**src/rtl/param_serial_sub.sv**
```systemverilog
// Bit-serial subtractor: A - B one bit per clock, LSB first.
// Result is {borrow_out, diff} with a signed-overflow flag.
module param_serial_sub #(
   parameter int WIDTH = 4
) (
   input  logic             clk,
   input  logic             rst_n,
   input  logic             start,
   input  logic [WIDTH-1:0] A,
   input  logic [WIDTH-1:0] B,
   output logic             busy,
   output logic             done,
   output logic [WIDTH:0]   result,
   output logic             ovf
);

   localparam int CW = $clog2(WIDTH) + 1;
   localparam logic [CW-1:0] LAST = CW'(WIDTH - 1);

   localparam logic [1:0] IDLE = 2'd0;
   localparam logic [1:0] RUN  = 2'd1;
   localparam logic [1:0] DONE = 2'd2;

   logic [1:0]       state;
   logic [WIDTH-1:0] sa;
   logic [WIDTH-1:0] sb;
   logic [WIDTH-1:0] sd;
   logic [WIDTH-1:0] sd_nx;
   logic [CW-1:0]    cnt;
   logic             borrow;
   logic             borrow_nx;
   logic             d;
   logic             a_msb;
   logic             b_msb;

   always_comb begin
      d         = sa[0] ^ sb[0] ^ borrow;
      borrow_nx = (~sa[0] & sb[0]) | (~(sa[0] ^ sb[0]) & borrow);
      // diff bits enter at the top so the LSB ends at bit 0
      sd_nx            = sd >> 1;
      sd_nx[WIDTH-1]   = d;
   end

   assign busy = (state == RUN);
   assign done = (state == DONE);

   always_ff @(posedge clk or negedge rst_n) begin
      if (!rst_n) begin
         state  <= IDLE;
         sa     <= '0;
         sb     <= '0;
         sd     <= '0;
         cnt    <= '0;
         borrow <= 1'b0;
         a_msb  <= 1'b0;
         b_msb  <= 1'b0;
         result <= '0;
         ovf    <= 1'b0;
      end else begin
         case (state)
            RUN: begin
               sa     <= sa >> 1;
               sb     <= sb >> 1;
               sd     <= sd_nx;
               borrow <= borrow_nx;
               cnt    <= cnt + 1'b1;
               if (cnt == LAST) begin
                  state  <= DONE;
                  result <= {borrow_nx, sd_nx};
                  ovf    <= (a_msb ^ b_msb)
                          & (a_msb ^ sd_nx[WIDTH-1]);
               end
            end
            default: begin
               if (start) begin
                  sa     <= A;
                  sb     <= B;
                  sd     <= '0;
                  cnt    <= '0;
                  borrow <= 1'b0;
                  a_msb  <= A[WIDTH-1];
                  b_msb  <= B[WIDTH-1];
                  state  <= RUN;
               end else begin
                  state  <= IDLE;
               end
            end
         endcase
      end
   end

endmodule

```
**config.mk**
```make
export PLATFORM = ihp-sg13g2
export DESIGN_NAME = param_serial_sub
export DESIGN_NICKNAME = d
export VERILOG_FILES = /design/src/rtl/param_serial_sub.sv
export SDC_FILE = /design/constraint.sdc
export NUM_CORES = 1
export LEC_CHECK = 0
export BUFFER_PORTS_ARGS = -buffer_cell sg13g2_buf_4
export CAP_MARGIN = 20
export CELL_PAD_IN_SITES_DETAIL_PLACEMENT = 1
export CELL_PAD_IN_SITES_GLOBAL_PLACEMENT = 1
export CORE_UTILIZATION = 48
export DETAILED_ROUTE_END_ITERATION = 6
export HOLD_SLACK_MARGIN = 0.05
export PLACE_DENSITY_LB_ADDON = 0.1
export SKIP_LAST_GASP = 1
export SYNTH_ARGS = -nofsm -noshare
export SYNTH_HDL_FRONTEND = slang
export SYNTH_SLANG_ARGS = --single-unit
```
**constraint.sdc**
```tcl
create_clock -name clk -period 2.4 [get_ports clk]
set_input_delay 0.36 -clock clk [delete_from_list [all_inputs] [get_ports clk]]
set_output_delay 0.36 -clock clk [all_outputs]
set_load 0.1 [all_outputs]
```
Yosys cells after proc, flatten, opt, wreduce, memory -nomap -nowiden

Index checks and enable logic that the tools add are counted.

Flip-flop bits (word level): 26
Bits in latches: 0
Bits in writable memories: 0
Bits in read-only memories: 0
Input bits: 11
Output and inout bits: 8
Word-level logic and storage cells: 42
Memories kept: 0

Add/subtract/negate cells: 1
$mul: 0
Divide/modulo/power cells: 0
$lt $le $gt $ge: 0
Equal/unequal tests: 4
Shift operators: 0
Mux-type cells: 13
Bitwise operators: 11
Reductions and logical operators: 3

Operators with widths:

| cell                | number |
|---|---|
| $mux 4              | 6 |
| $mux 3              | 2 |
| $mux 2              | 2 |
| $reduce_and 2->1    | 2 |
| $xor 1x1->1         | 4 |
| $add 3x1->3 const B | 1 |
| $and 1x1->1         | 3 |
| $eq 3x2->1 const B  | 1 |
| $mux 1              | 3 |
| $not 1->1           | 3 |
| $eq 2x1->1 const B  | 1 |
| $eq 2x2->1 const B  | 1 |
| $ne 2x1->1 const B  | 1 |
| $reduce_bool 2->1   | 1 |
| $or 1x1->1          | 1 |

Logic depth before layout (Yosys ltp)

Gate-level depths: netlist of run 1.

Word-level depth: 5
Mapped depth: 5
Gate-level depth less buffers: 5

Worst setup path after synthesis of run 1

No wires, ideal clock.

Path type: flip-flop to output port
From: register state[1]
To: output port busy
Arrival: 818 ps
Data required time: 2040 ps
Setup slack: 1222 ps
Cell stages (with the launch flop): 4
Buffers on the path: 1
Path through: dfrbpq_1 -> nand2b_2 -> inv_1 -> buf_1

Cells in the longest elaborated chain, start to end: 1

RTL lines:

| item                     | line | source |
|---|---|---|
| start: declaration       | 24   | `logic [1:0] state;` |
| start signal: assignment | 49   | `state <= IDLE;` |
| start signal: assignment | 68   | `state <= DONE;` |
| start signal: assignment | 83   | `state <= RUN;` |
| $eq 2x1->1               | 44   | `assign busy = (state == RUN);` |
| end: declaration         | 11   | `output logic busy,` |

No other way between the ends.

Worst setup path after layout of run 1

Same ends and word-level chain as after synthesis.

==> out/metrics.csv, run 1 <==
metric,value,unit
gp_congestion,0.473,
synth_area_leaders,"dfrbpq_1 (61%), mux2_1 (7.3%), nand2_1 (5.5%)",
syn_avg_cell_area,19.3,sq um
drt-pass1-iter-count,4,
r2r_slack,1.24,ns
synth_mux_area_share,7.29,%
cts_tree,done,
p_int,1080,uW
p_switching,538,uW
holdPathEnd,sa[0]$_DFFE_PN0P_,
p_leak,0.0958,uW
cts.sinks,25,
timing.final.ws_setup,1.09,ns
nNetsFinal,145,
place_hpwl,2670,um
seq_power_share,55.0,%
whs_path_depth,2,
synth_cells,103,
drt-vias-per-instance,6.08,
period_needed,1.31,ns
hp-class,reg -> reg,
reg2reg_from,state[1]$_DFFE_PN0P_,
cts_root_buf,buf_2,
stdcell_area,0.00236,sq mm
power.density,685,mW/mm^2
final.period_utilization,54.4,%
ctsHtreeMaxLevel,2,
vias,821,
place_area,0.00230,sq mm
die_area,0.00989,sq mm
io_pins,19,
ff2ff_path_depth,6,
cap_violations,0,
finalNonFillerCells,135,
tap_cells,0,
grt_pass1_wl,5630,um
cp_data_required_time,2.04,ns
slew_headroom,90.8,%
area_delta_synth_final,18.4,%
grtUsageTotal,5.57,%
drv_fanout,0,
cts.repair.resized,0,
synthDistinctLibCells,17,
port_buffers,18,
synth_top_area_share,61.5,%
cp-start-kind,register,
ys_ff_latch,25,
cp-end-kind,primary output,
wl_per_cell,25.1,um
synth_compound_area_share,11.2,%
fin_skew,0.00712,ns
hold_ws,0.299,ns
dp_cells,127,
netlist_area,0.00199,sq mm
drive_gt1_share,18.5,%
ys_seq_area_share,61.5,%
path_clk_slew,0.08,ns
pwr-share-comb,36.9,%
yosysTopAreaCell,dfrbpq_1,
die_y,99.4,um
row_count,16,
drt_iter0_drc,51,
antenna_cells,0,
clock_latency,0.20,ns
hp-start,sa[1]$_DFFE_PN0P_,
max_freq,0.765,GHz
path_max_fanout,8,
hold_viol_final,0,
overflow,0,
cts_setup_buffers,0,
finalSetupTns,0,ns
rsz0062_at_grt,false,
antenna_found_initial,0,
setup_viol,0,
drt_wl_total,3390,um
reg2reg_to,cnt[1]$_DFFE_PN0P_,
synth-simple-area-share,15.8,%
grt_max_degree,9,
ys_warn_count,1,
drc_errors,0,
coreArea,0.00386,sq mm
tightest_slew,0.230,ns
initial_core_util,51.6,%
cts.hold.buffers_added,0,
synthXorXnorAreaFrac,2.19,%
ir_drop,3.18,mV
sw_frac_of_total,33.3,%
die_x,99.4,um
critical_path_class,reg -> out,
grt_pass1_vias,874,
status,"complete, no violations",
synth_nets,114,
maxSlewViolCount,0,
cts_inserted_buffers,5,
synth_comb_area_leader,simple AND/OR/NAND/NOR gates,
antenna_left,0,
power_frac_clock,8.2,%
dp_slack,1.15,ns
arrival,0.95,ns
ctsLongestPathBuffers,2,
-- stage by stage --
step                      power, uW  util (%)
after CTS                      1630      61.1
after global placement         1470      59.5
after floorplan                1320         -
after detailed placement       1500      59.5
final                          1620      61.1
after global routing           1700      61.1
-- worst max-delay path, cell delays in order (launching register included) --
cell and delay [ns]:
dfrbpq_1 0.19, nand2b_2 0.16, inv_1 0.17, buf_4 0.22
-- power groups by stage --
stage | clock, uW | sequential (uW) | combinational [uW]
2_1_floorplan | 0 | 1030 | 297
3_3_place_gp | 0 | 891 | 580
3_5_place_dp | 0 | 903 | 599
4_1_cts | 138 | 891 | 603
5_1_grt | 154 | 904 | 646
6_report | 132 | 889 | 596
-- area by class of cell --
class	count	area, sq um
multi-input cells	72	728
repair buffers	28	334
clock inverters	3	16.3
flip-flops and latches	25	1220
inverters	2	10.9
clock buffers	5	45.4
fillers	242	1500
-- worst max-delay path by stage --
stage                               from                end  slack, ns  cells past startpoint
floorplan           state[1]$_DFFE_PN0P_               busy       1.22                      3
global placement                   start  sa[2]$_DFFE_PN0P_       1.21                      7
detailed placement                 start  sa[2]$_DFFE_PN0P_       1.15                      7
CTS                 state[1]$_DFFE_PN0P_               busy       1.06                      3
global route        state[1]$_DFFE_PN0P_               busy       0.97                      3
finish              state[1]$_DFFE_PN0P_               busy       1.09                      3
-- state kept, by name (all words and copies together), names as in the netlist --
signal	flops
a_msb	1
state	2
sa	4
sb	4
borrow	1
result	5
sd	3
ovf	1
cnt	3
b_msb	1
-- placed cells by master, fill, tap and decap left out --
master    count
nand2b_1      7
buf_2         5
dfrbpq_1     25
nand2_1      15
xor2_1        1
buf_1        10
mux2_1        8
nor2b_1       7
nand2b_2      1
o21ai_1      12
inv_1         5
nand3b_1      1
nor2_1        5
nor3_2        1
a21o_1        1
a21oi_1      10
a22oi_1       1
xnor2_1       2
buf_4        18
-- routing by layer --
metal   global-route usage [%]  vias up  wire length [um]
Metal3                    8.28       24              1390
Metal4                       0        0               146
Metal5                       0        -                 0
Metal2                    14.8      366              1850
Metal1                       -      431                 -
-- cells by family after synthesis --
group	after synthesis
AND/OR/NAND/NOR	37
XOR/XNOR	3
AO/OA/AOI/OAI	24
multiplexers	8
buffers and inverters	6
flip-flops	25
-- cell usage after synthesis --
cell       n
mux2_1     8
inv_1      2
nand3b_1   1
nand2b_2   1
nor3_2     1
a21o_1     1
o21ai_1   12
buf_1      4
dfrbpq_1  25
xnor2_1    2
xor2_1     1
a22oi_1    1
nand2b_1   7
nor2_1     5
nor2b_1    7
nand2_1   15
a21oi_1   10
(Power assumes the default switching activity.)
==> run 2, diff against run 1 <==
--- a/config.mk
+++ b/config.mk
@@ -9,7 +9,8 @@
 export CAP_MARGIN = 20
 export CELL_PAD_IN_SITES_DETAIL_PLACEMENT = 1
 export CELL_PAD_IN_SITES_GLOBAL_PLACEMENT = 1
-export CORE_UTILIZATION = 48
+export CORE_ASPECT_RATIO = 1.1
+export CORE_UTILIZATION = 40
 export DETAILED_ROUTE_END_ITERATION = 6
 export HOLD_SLACK_MARGIN = 0.05
 export PLACE_DENSITY_LB_ADDON = 0.1
==> constraint.sdc (replaced) <==
create_clock -name clk -period 1.1 [get_ports clk]
set_input_delay 0.165 -clock clk [delete_from_list [all_inputs] [get_ports clk]]
set_output_delay 0.165 -clock clk [all_outputs]
set_load 0.1 [all_outputs]
==> out/metrics.csv, run 2 (synthesized netlist as in run 1, its figures left out) <==
metric,value,unit,change
cts_setup_buffers,0,,unchanged
ff2ff_path_depth,3,,-3
maxSlewViolCount,0,,unchanged
overflow,0,,unchanged
io_pins,19,,unchanged
regMostFlops,result,,
die_y,109,um,+9.6%
drive_gt1_share,19.3,%,+0.74 points
drc_errors,0,,unchanged
power.density,1510,mW/mm^2,+120%
place_area,0.00230,sq mm,unchanged
max_freq,1.00,GHz,
ctsHtreeMaxLevel,2,,unchanged
cp-start-kind,register,,
initial_core_util,41.6,%,-10 points
row_count,19,,+3
path_clk_slew,0.05,ns,-0.03 ns
tap_cells,0,,unchanged
tightest_slew,0.301,ns,+0.0712 ns
ctsLongestPathBuffers,2,,unchanged
finalSetupTns,0,ns,unchanged
grt_pass1_vias,863,,-1.3%
final_common_cell,dfrbpq_1,,
grtUsageTotal,4.56,%,-1.0 points
cap_violations,0,,unchanged
fin_util,49.8,%,-11 points
fillerInstances,325,,+34%
period_needed,0.997,ns,
cp-end-kind,primary output,,
vias,790,,-3.8%
most-common-layout-cells,"dfrbpq_1 (25), buf_4 (23), nand2_1 (15)",,
drt_iter0_drc,35,,-31%
reg2reg_to,result[0]$_DFFE_PN0P_,,
antenna_left,0,,unchanged
antenna_cells,0,,unchanged
port_buffers,18,,unchanged
slew_headroom,88.0,%,-2.8 points
hold_viol_final,0,,unchanged
cts_inserted_buffers,5,,unchanged
hp-class,in -> reg,,
whs_path_depth,3,,+1
wl_per_cell,24.2,um,-3.7%
grt_max_degree,9,,unchanged
largest_registers,"result (5), sa (4), sb (4)",,
die_x,102,um,+2.9%
hp-start,A[3],,
drt_wl_total,3270,um,-3.7%
cts_root_buf,buf_4,,
largest_reg_flops,5,,unchanged
drt-pass1-iter-count,2,,-2
path_max_fanout,8,,unchanged
cp_data_required_time,0.94,ns,-1.10 ns
final.period_utilization,90.7,%,
fin_skew,0.00441,ns,-0.00271 ns
cts_tree,done,,
critical_path_class,reg -> out,,
die_area,0.0112,sq mm,+13%
fin_total_pwr,3600,uW,+120%
reg2reg_from,state[1]$_DFFE_PN0P_,,
arrival,0.83,ns,-0.12 ns
clock_latency,0.20,ns,about the same
place_hpwl,2510,um,-6.1%
p_leak,0.151,uW,+57%
holdPathEnd,sa[3]$_DFFE_PN0P_,,
drv_fanout,0,,unchanged
stdcell_area,0.00239,sq mm,+1.2%
r2r_slack,0.14,ns,-1.10 ns
gp_congestion,0.476,,+0.68%
ir_drop,7.55,mV,+140%
cts.sinks,25,,unchanged
nNetsFinal,145,,unchanged
setup_viol,0,,unchanged
coreArea,0.00479,sq mm,+24%
grt_pass1_wl,5390,um,-4.2%
rsz0062_at_grt,false,,
cts.hold.buffers_added,0,,unchanged
status,"complete, no violations",,
cts.repair.resized,0,,unchanged
drt-vias-per-instance,5.85,,-3.8%
area_delta_synth_final,19.9,%,
antenna_found_initial,0,,unchanged
==> run 2: cell count changes in the layout (fill, tap and decap cells not counted) <==
cell	delta
inv_2	+1
buf_4	+5
buf_2	-5
inv_1	-1
==> run 2: cell type report <==
type	count	area (sq um)	area share, %
repair buffers	28	334	14.0
clock inverters	3	16.3	0.684
flip-flops and latches	25	1220	51.3
clock buffers	5	72.6	3.04
inverters	2	12.7	0.532
multi-input cells	72	728	30.5
==> run 2: critical path: stages, from the launching register on <==
cell and delay (ns):
dfrbpq_1 0.18, nand2b_2 0.16, inv_2 0.11, buf_4 0.19
==> run 2: how the worst max path moves through the flow <==
stage,from,end,slack [ns]
floorplan,state[1]$_DFFE_PN0P_,sa[0]$_DFFE_PN0P_,0.007
global placement,state[1]$_DFFE_PN0P_,result[3]$_DFFE_PN0P_,0.19
detailed placement,state[1]$_DFFE_PN0P_,result[0]$_DFFE_PN0P_,0.15
CTS,state[1]$_DFFE_PN0P_,busy,0.007
global route,state[1]$_DFFE_PN0P_,busy,0.03
finish,state[1]$_DFFE_PN0P_,busy,0.10
==> run 2: power breakdown <==
group | internal (uW) | switching, uW
Clock | 176 | 200
Sequential | 1780 | 162
Combinational | 490 | 796
==> run 2: stage by stage <==
step / setup slack (ns) / hold WS [ns] / std cells
finish: 0.103 / 0.150 / 135
global placement: 0.194 / 0.268 / 127
global route: 0.0277 / 0.142 / 135
detailed placement: 0.155 / 0.275 / 127
floorplan: 0.00724 / 0.260 / 103
CTS: 0.00668 / 0.147 / 135
==> run 2: layer usage <==
layer	vias up	wire [um]	share of wire (%)	GRT usage (%)
Metal3	4	1380	42	6.66
Metal5	-	0	0	0
Metal4	0	9	0.28	0
Metal2	357	1880	58	12.4
Metal1	429	-	-	-
